### src/rtl/seg_pkg.sv
`timescale 1ns/1ps
`default_nettype none
// ============================================================================
//  Module   : seg_pkg
//  Brief    : Shared constants and types for the multiplexed 7-segment driver
//  Revision : 1.0 - initial release
// ============================================================================
package seg_pkg;

  // Largest display this driver family supports
  localparam int MAX_DIGITS = 8;

  // All segments dark (active-low)
  localparam logic [7:0] SEG_OFF = 8'hFF;

  // No digit selected (active-low selects); slice to the display width
  localparam logic [MAX_DIGITS-1:0] SEL_NONE = {MAX_DIGITS{1'b1}};

  // Hex glyphs {dp,g,f,e,d,c,b,a}, active-low, dp dark; entry n = glyph n
  localparam logic [15:0][7:0] SEG_HEX = {
    8'h8E, 8'h86, 8'hA1, 8'hC6, 8'h83, 8'h88, 8'h90, 8'h80,
    8'hF8, 8'h82, 8'h92, 8'h99, 8'hB0, 8'hA4, 8'hF9, 8'hC0
  };

  // What the output registers load in a given cycle
  typedef enum logic [1:0] {
    PH_OFF  = 2'd0,   // display disabled
    PH_DEAD = 2'd1,   // anti-ghosting gap at the start of a slot
    PH_SHOW = 2'd2    // active digit driven
  } seg_phase_t;

endpackage : seg_pkg
`default_nettype wire

### src/rtl/seg_led_dynamic_if.sv
`timescale 1ns/1ps
`default_nettype none
// ============================================================================
//  Module   : seg_led_dynamic_if
//  Brief    : Application-side and pin-side signals of the display driver
//  Revision : 1.0 - initial release
// ============================================================================
interface seg_led_dynamic_if #(
  parameter int DIGITS = 6
);

  logic                  en;
  logic                  load;
  logic [4*DIGITS-1:0]   data;
  logic [DIGITS-1:0]     dp;
  logic                  blank_lz;
  logic [DIGITS-1:0]     seg_sel;
  logic [7:0]            seg_led;
  logic                  frame_done;

  // Application / host side
  modport master (
    output en, load, data, dp, blank_lz,
    input  seg_sel, seg_led, frame_done
  );

  // Display driver side
  modport slave (
    input  en, load, data, dp, blank_lz,
    output seg_sel, seg_led, frame_done
  );

endinterface : seg_led_dynamic_if
`default_nettype wire

### src/rtl/seg_hex_decoder.sv
`timescale 1ns/1ps
`default_nettype none
// ============================================================================
//  Module   : seg_hex_decoder
//  Brief    : Nibble + decimal point + blank -> active-low 7-segment code
//  Revision : 1.0 - initial release
// ============================================================================
module seg_hex_decoder
  import seg_pkg::*;
(
  input  wire logic [3:0] i_nib,
  input  wire logic       i_dp,
  input  wire logic       i_blank,
  output logic      [7:0] o_seg
);

  // Glyph lookup; blanking darkens segments but leaves the dp alone
  always_comb begin
    o_seg = SEG_HEX[i_nib];
    if (i_blank) begin
      o_seg[6:0] = 7'h7F;
    end
    o_seg[7] = ~i_dp;
  end

endmodule : seg_hex_decoder
`default_nettype wire

### src/rtl/seg_led_dynamic.sv
`timescale 1ns/1ps
`default_nettype none
// ============================================================================
//  Module   : seg_led_dynamic
//  Brief    : Time-multiplexed common-anode multi-digit 7-segment driver with
//             frame-coherent buffering, leading-zero blanking and dead time
//  Revision : 1.0 - initial release
// ============================================================================
module seg_led_dynamic
  import seg_pkg::*;
#(
  parameter int DIGITS   = 6,
  parameter int SCAN_DIV = 50_000,
  parameter int DEAD_CYC = 500
) (
  input  wire logic          sys_clk,
  input  wire logic          sys_rst,
  seg_led_dynamic_if.slave   bus
);

  localparam int CNT_W = (SCAN_DIV > 1) ? $clog2(SCAN_DIV) : 1;
  localparam int IDX_W = (DIGITS   > 1) ? $clog2(DIGITS)   : 1;

  localparam logic [CNT_W-1:0]  C_CNT_MAX = CNT_W'(SCAN_DIV - 1);
  localparam logic [CNT_W-1:0]  C_DEAD    = CNT_W'(DEAD_CYC);
  localparam logic [IDX_W-1:0]  C_IDX_MAX = IDX_W'(DIGITS - 1);
  localparam logic [DIGITS-1:0] C_SEL_OFF = SEL_NONE[DIGITS-1:0];

  // Scan position
  logic [CNT_W-1:0]    r_cnt;
  logic [IDX_W-1:0]    r_idx;

  // Pending (written by load) and shadow (displayed) buffers
  logic [4*DIGITS-1:0] r_pend_data;
  logic [DIGITS-1:0]   r_pend_dp;
  logic [4*DIGITS-1:0] r_shadow_data;
  logic [DIGITS-1:0]   r_shadow_dp;

  // Registered pins
  logic [DIGITS-1:0]   r_seg_sel;
  logic [7:0]          r_seg_led;
  logic                r_frame_done;
  logic                r_wrap_d;

  logic                w_slot_end;
  logic                w_wrap;
  logic [DIGITS-1:0]   w_upper_zero;
  logic [3:0]          w_nib;
  logic                w_dp;
  logic                w_blank;
  logic [7:0]          w_seg_code;
  logic [DIGITS-1:0]   w_sel_show;
  seg_phase_t          w_phase;

  assign w_slot_end = (r_cnt == C_CNT_MAX);
  assign w_wrap     = w_slot_end && (r_idx == C_IDX_MAX) && bus.en;

  // w_upper_zero[i] is set when shadow nibbles i..DIGITS-1 are all zero
  for (genvar gi = 0; gi < DIGITS; gi++) begin : g_lz
    if (gi == DIGITS - 1) begin : g_top
      assign w_upper_zero[gi] = (r_shadow_data[4*gi +: 4] == 4'h0);
    end else begin : g_mid
      assign w_upper_zero[gi] = (r_shadow_data[4*gi +: 4] == 4'h0) && w_upper_zero[gi+1];
    end
  end

  // Current digit's content, taken only from the shadow so a frame never tears
  assign w_nib      = r_shadow_data[{r_idx, 2'b00} +: 4];
  assign w_dp       = r_shadow_dp[r_idx];
  assign w_blank    = bus.blank_lz && (r_idx != '0) && w_upper_zero[r_idx];
  assign w_sel_show = ~(DIGITS'(1) << r_idx);

  seg_hex_decoder u_dec (
    .i_nib   (w_nib),
    .i_dp    (w_dp),
    .i_blank (w_blank),
    .o_seg   (w_seg_code)
  );

  // Pick what the output registers load this cycle
  always_comb begin
    w_phase = PH_SHOW;
    if (!bus.en) begin
      w_phase = PH_OFF;
    end else if ((DEAD_CYC != 0) && (r_cnt < C_DEAD)) begin
      w_phase = PH_DEAD;
    end
  end

  // Slot counter and digit index; disabling parks the scan on digit 0, cycle 0
  always_ff @(posedge sys_clk or posedge sys_rst) begin
    if (sys_rst) begin
      r_cnt <= '0;
      r_idx <= '0;
    end else if (!bus.en) begin
      r_cnt <= '0;
      r_idx <= '0;
    end else if (w_slot_end) begin
      r_cnt <= '0;
      r_idx <= (r_idx == C_IDX_MAX) ? '0 : r_idx + 1'b1;
    end else begin
      r_cnt <= r_cnt + 1'b1;
    end
  end

  // Load always captures into pend; shadow takes the pre-edge pend at a wrap
  always_ff @(posedge sys_clk or posedge sys_rst) begin
    if (sys_rst) begin
      r_pend_data   <= '0;
      r_pend_dp     <= '0;
      r_shadow_data <= '0;
      r_shadow_dp   <= '0;
    end else begin
      if (bus.load) begin
        r_pend_data <= bus.data;
        r_pend_dp   <= bus.dp;
      end
      if (w_wrap) begin
        r_shadow_data <= r_pend_data;
        r_shadow_dp   <= r_pend_dp;
      end
    end
  end

  // Pin registers; frame_done lags the wrap by one so it coincides with the
  // first output cycle of digit 0 in the new frame
  always_ff @(posedge sys_clk or posedge sys_rst) begin
    if (sys_rst) begin
      r_seg_sel    <= C_SEL_OFF;
      r_seg_led    <= SEG_OFF;
      r_wrap_d     <= 1'b0;
      r_frame_done <= 1'b0;
    end else begin
      r_wrap_d     <= w_wrap;
      r_frame_done <= r_wrap_d && bus.en;
      case (w_phase)
        PH_SHOW: begin
          r_seg_sel <= w_sel_show;
          r_seg_led <= w_seg_code;
        end
        default: begin
          r_seg_sel <= C_SEL_OFF;
          r_seg_led <= SEG_OFF;
        end
      endcase
    end
  end

  assign bus.seg_sel    = r_seg_sel;
  assign bus.seg_led    = r_seg_led;
  assign bus.frame_done = r_frame_done;

endmodule : seg_led_dynamic
`default_nettype wire

### src/flat_wrapper.sv
// flat-port wrapper written by rule: the top's interface ports become plain ports
module seg_led_dynamic_flat import seg_pkg::*;
#(
  parameter int DIGITS   = 6,
  parameter int SCAN_DIV = 50_000,
  parameter int DEAD_CYC = 500
)
  (sys_clk, sys_rst, bus_en, bus_load, bus_data, bus_dp, bus_blank_lz, bus_seg_sel, bus_seg_led, bus_frame_done);
  seg_led_dynamic_if #(.DIGITS(DIGITS)) bus_i ();
  input  wire logic sys_clk;
  input  wire logic sys_rst;
  input wire logic [$bits(bus_i.en)-1:0] bus_en;
  input wire logic [$bits(bus_i.load)-1:0] bus_load;
  input wire logic [$bits(bus_i.data)-1:0] bus_data;
  input wire logic [$bits(bus_i.dp)-1:0] bus_dp;
  input wire logic [$bits(bus_i.blank_lz)-1:0] bus_blank_lz;
  output wire logic [$bits(bus_i.seg_sel)-1:0] bus_seg_sel;
  output wire logic [$bits(bus_i.seg_led)-1:0] bus_seg_led;
  output wire logic [$bits(bus_i.frame_done)-1:0] bus_frame_done;
  assign bus_i.en = bus_en;
  assign bus_i.load = bus_load;
  assign bus_i.data = bus_data;
  assign bus_i.dp = bus_dp;
  assign bus_i.blank_lz = bus_blank_lz;
  assign bus_seg_sel = bus_i.seg_sel;
  assign bus_seg_led = bus_i.seg_led;
  assign bus_frame_done = bus_i.frame_done;
  seg_led_dynamic #(.DIGITS(DIGITS), .SCAN_DIV(SCAN_DIV), .DEAD_CYC(DEAD_CYC)) u_core (.sys_clk(sys_clk), .sys_rst(sys_rst), .bus(bus_i));
endmodule
### config.mk
export PLATFORM = ihp-sg13g2
export DESIGN_NAME = seg_led_dynamic_flat
export DESIGN_NICKNAME = d
export VERILOG_FILES = /design/src/rtl/seg_pkg.sv /design/src/rtl/seg_led_dynamic_if.sv /design/src/rtl/seg_hex_decoder.sv /design/src/rtl/seg_led_dynamic.sv /design/src/flat_wrapper.sv
export SDC_FILE = /design/constraint.sdc
export NUM_CORES = 1
export LEC_CHECK = 0
export ABC_AREA = 1
export BUFFER_PORTS_ARGS = -buffer_cell sg13g2_buf_2
export CORE_MARGIN = 25
export CORE_UTILIZATION = 45
export DETAILED_ROUTE_END_ITERATION = 8
export HOLD_SLACK_MARGIN = 0.03
export PLACE_DENSITY = 0.65
export SLEW_MARGIN = 20
export SYNTH_ARGS = -nofsm -noshare
export SYNTH_HDL_FRONTEND = slang
export SYNTH_HIERARCHICAL = 1
export SYNTH_SLANG_ARGS = --single-unit
### constraint.sdc
create_clock -name sys_clk -period 2.7 [get_ports sys_clk]
set_input_delay 0.27 -clock sys_clk [delete_from_list [all_inputs] [get_ports sys_clk]]
set_output_delay 0.27 -clock sys_clk [all_outputs]
set_load 0.05 [all_outputs]
==> metrics <==
pin count of the biggest net entering global routing=17; Final ANT Viol Nets=0; slowest CP cell=o21ai_1; WHS Path Cells=3; Detailed Routing Iterations Pass 1=4; Pins Over Slew Limit=0; Max VDD drop=3.80 mV; actual slew at the worst max-slew pin=531 ps; max-fanout violation count=1; Area Overhead vs Synth=12.3%; Root Driver=buf_4; row count=34; Max Used Layer=Metal4; Cell variety after synth=26; Max-Cap Viols=0; area of the multi-input gates=2620 um2; Clk network pwr share=28.0%; sequential area share after synthesis=59.5%; port bufs=49; die area=33100 um2; die height=182 um; Top delay family on crit path=simple AND/OR/NAND/NOR gates; CTS tree=done; reg2reg setup slack=860 ps; Final Hold Fails=0; clock buffer depth=2; Resize count post-CTS=0; crit-path cells=inv_1 > nor2_1 > nand2_1 > o21ai_1 > nand3_1 > a21oi_1 > nand2_2 > nor2_1; Comb pwr share=3.1%; Setup WS post-layout=857 ps; Crit path depth=8; CP max stage delay=470 ps; share of cells above drive strength 1=15.8%; FILL cells=974; Power Internal=2.40 mW; critical path buffer and inverter count=1; H-tree Lvls=4; status=finished with violations; period utilisation layout=68.2%; CTS sink count=95; NetSw=394 uW; most frequent cell after synthesis=dfrbpq_1; Worst Setup SP=u_core/r_idx[0]; most frequent CP cell=nor2_1; synthesized net count=514; fmax=543 MHz; Finished Cell Area=8790 um2; DP Area=8400 um2; # diodes=0; Yosys top cell area share=59.5%; Vias=3273; Mapped Cells=479; vias in the first global route=3445; Clk Latency, worst-skew pair=340 ps; PD cells=318 nW/um2; Num CTS Buffers=17; #FFs+latches synth=95; post-layout minimum cycle time=1840 ps; register share of total power=69.0%; CP arrival=2060 ps; static leakage=542 nW; Commonest cells post-synth=dfrbpq_1, nand2_1, o21ai_1; crit path to=u_core/bus.seg_led[3]; ys flop type=dfrbpq_1; Req. time, crit path=2920 ps; drt drc=0; Clock Skews=7.26 ps; Yosys top cell by area=dfrbpq_1; Fin Hold WS=91.8 ps; IO Pins=50; initial antenna violation count=0; Tap Cells=0; gr ovfl total=0; DR WL Metal3=5750 um; crit end category=flip-flop; CP Class=reg -> reg; first-pass GRT wire length=21200 um; Hold Crit Start=bus_dp[0]; YS warnings=5; Initial Utilization=46.5%; R2R depth=8; max_slew headroom=78.8%; post-place setup slack=876 ps; setup violators final=0; Startpoint Class=flip-flop; Mean Syn Cell Area=16.3 um2; TNS Setup=0 ps; Synth Cell Area=7830 um2; postcts setup bufs=0; violated checks=max-fanout violations; R2R Path Start=u_core/r_idx[0]; Core ar.=16800 um2; Worst-path clk slew=40 ps; RSZ-0062 raised after global routing=no; hold_buf cts=0; Metal4 wire length=177 um; Min-Delay Path Class=in -> reg; Metal2 wire length=6870 um; gr usage total=5.51%; Sw Share=14.1%; register area=4650 um2; top cells by area, synth=dfrbpq_1, o21ai_1, nand2_1; final core utilization=52.2%; DRT iter0 DRCs=155; Vias/cell=5.81; reg-to-reg critical path endpoint=u_core/bus.seg_led[3]; Post-DP HPWL=10200 um; DRT Wirelength=12800 um; Nets=599; crit path max fanout=8; drt wl/cell=22.7 um; Die W=182 um; gpl congestion=0.503
## metrics by stage
stage / std cells / power [mW]
after global routing: 563 / 2.88
after CTS: 563 / 2.82
final: 563 / 2.80
after floorplan: 479 / 2.00
after global placement: 545 / 2.03
after detailed placement: 545 / 2.04
## sequential cells by signal, summed over array words and instances (netlist names)
register and cells:
u_core/bus.frame_done 1, u_core/bus.seg_led 8, u_core/bus.seg_sel 6, u_core/r_cnt 16, u_core/r_idx 3, u_core/r_pend_data 24, u_core/r_pend_dp 6, u_core/r_shadow_data 24
u_core/r_shadow_dp 6, u_core/r_wrap_d 1
## cell type report
cell class	instances	area share, %
Inverter	77	5.08
Timing Repair Buffer	81	7.70
Clock buffer	17	4.46
Sequential cell	95	52.9
Multi-Input combinational cell	292	29.8
Clock inverter	1	0.0619
## logic make-up (layout without fill, tap and decap cells)
kind of cell,count (synthesis),count (layout),synth area share (%)
and+or+nand+nor,194,194,20.5
DFF,95,95,59.5
AOI/OAI and AO/OA,87,87,10.4
muxes,11,11,2.55
buffers and inverters,92,176,7.09
## power by group through the flow
stage          clock network (mW)  logic [mW]  registers, mW
4_1_cts                     0.799      0.0881           1.93
3_3_place_gp                    0      0.0852           1.95
5_1_grt                     0.848      0.0979           1.93
2_1_floorplan                   0      0.0522           1.95
6_report                    0.782      0.0860           1.93
3_5_place_dp                    0      0.0878           1.95
## routing by layer
layer / global-route usage (%) / up-vias
Metal5: 0 / -
Metal4: 0 / 0
Metal3: 8.85 / 56
Metal2: 13.7 / 1428
Metal1: - / 1789
## worst min-delay path by stage
stage	slack [ps]	to
after global placement	250	u_core/bus.frame_done
after detailed placement	250	u_core/bus.frame_done
after CTS	80	u_core/r_pend_dp[4]
after floorplan	240	u_core/bus.frame_done
final	90	u_core/r_pend_dp[0]
after global routing	60	u_core/r_pend_dp[4]
## cell usage in the layout, fill, tap and decap left out, types with 10 or more instances in the layout
master    count
buf_1        32
buf_2        49
buf_8        16
dfrbpq_1     95
inv_1        73
mux2_1       11
nand2_1      88
nand3_1      11
nand4_1      10
nor2_1       43
nor3_1       13
o21ai_1      76
## tightest hold or removal path: stages
cell and delay [ps]:
buf_2 60, nand2_1 40, o21ai_1 40
Note: power is estimated with default switching activity, not from simulation.
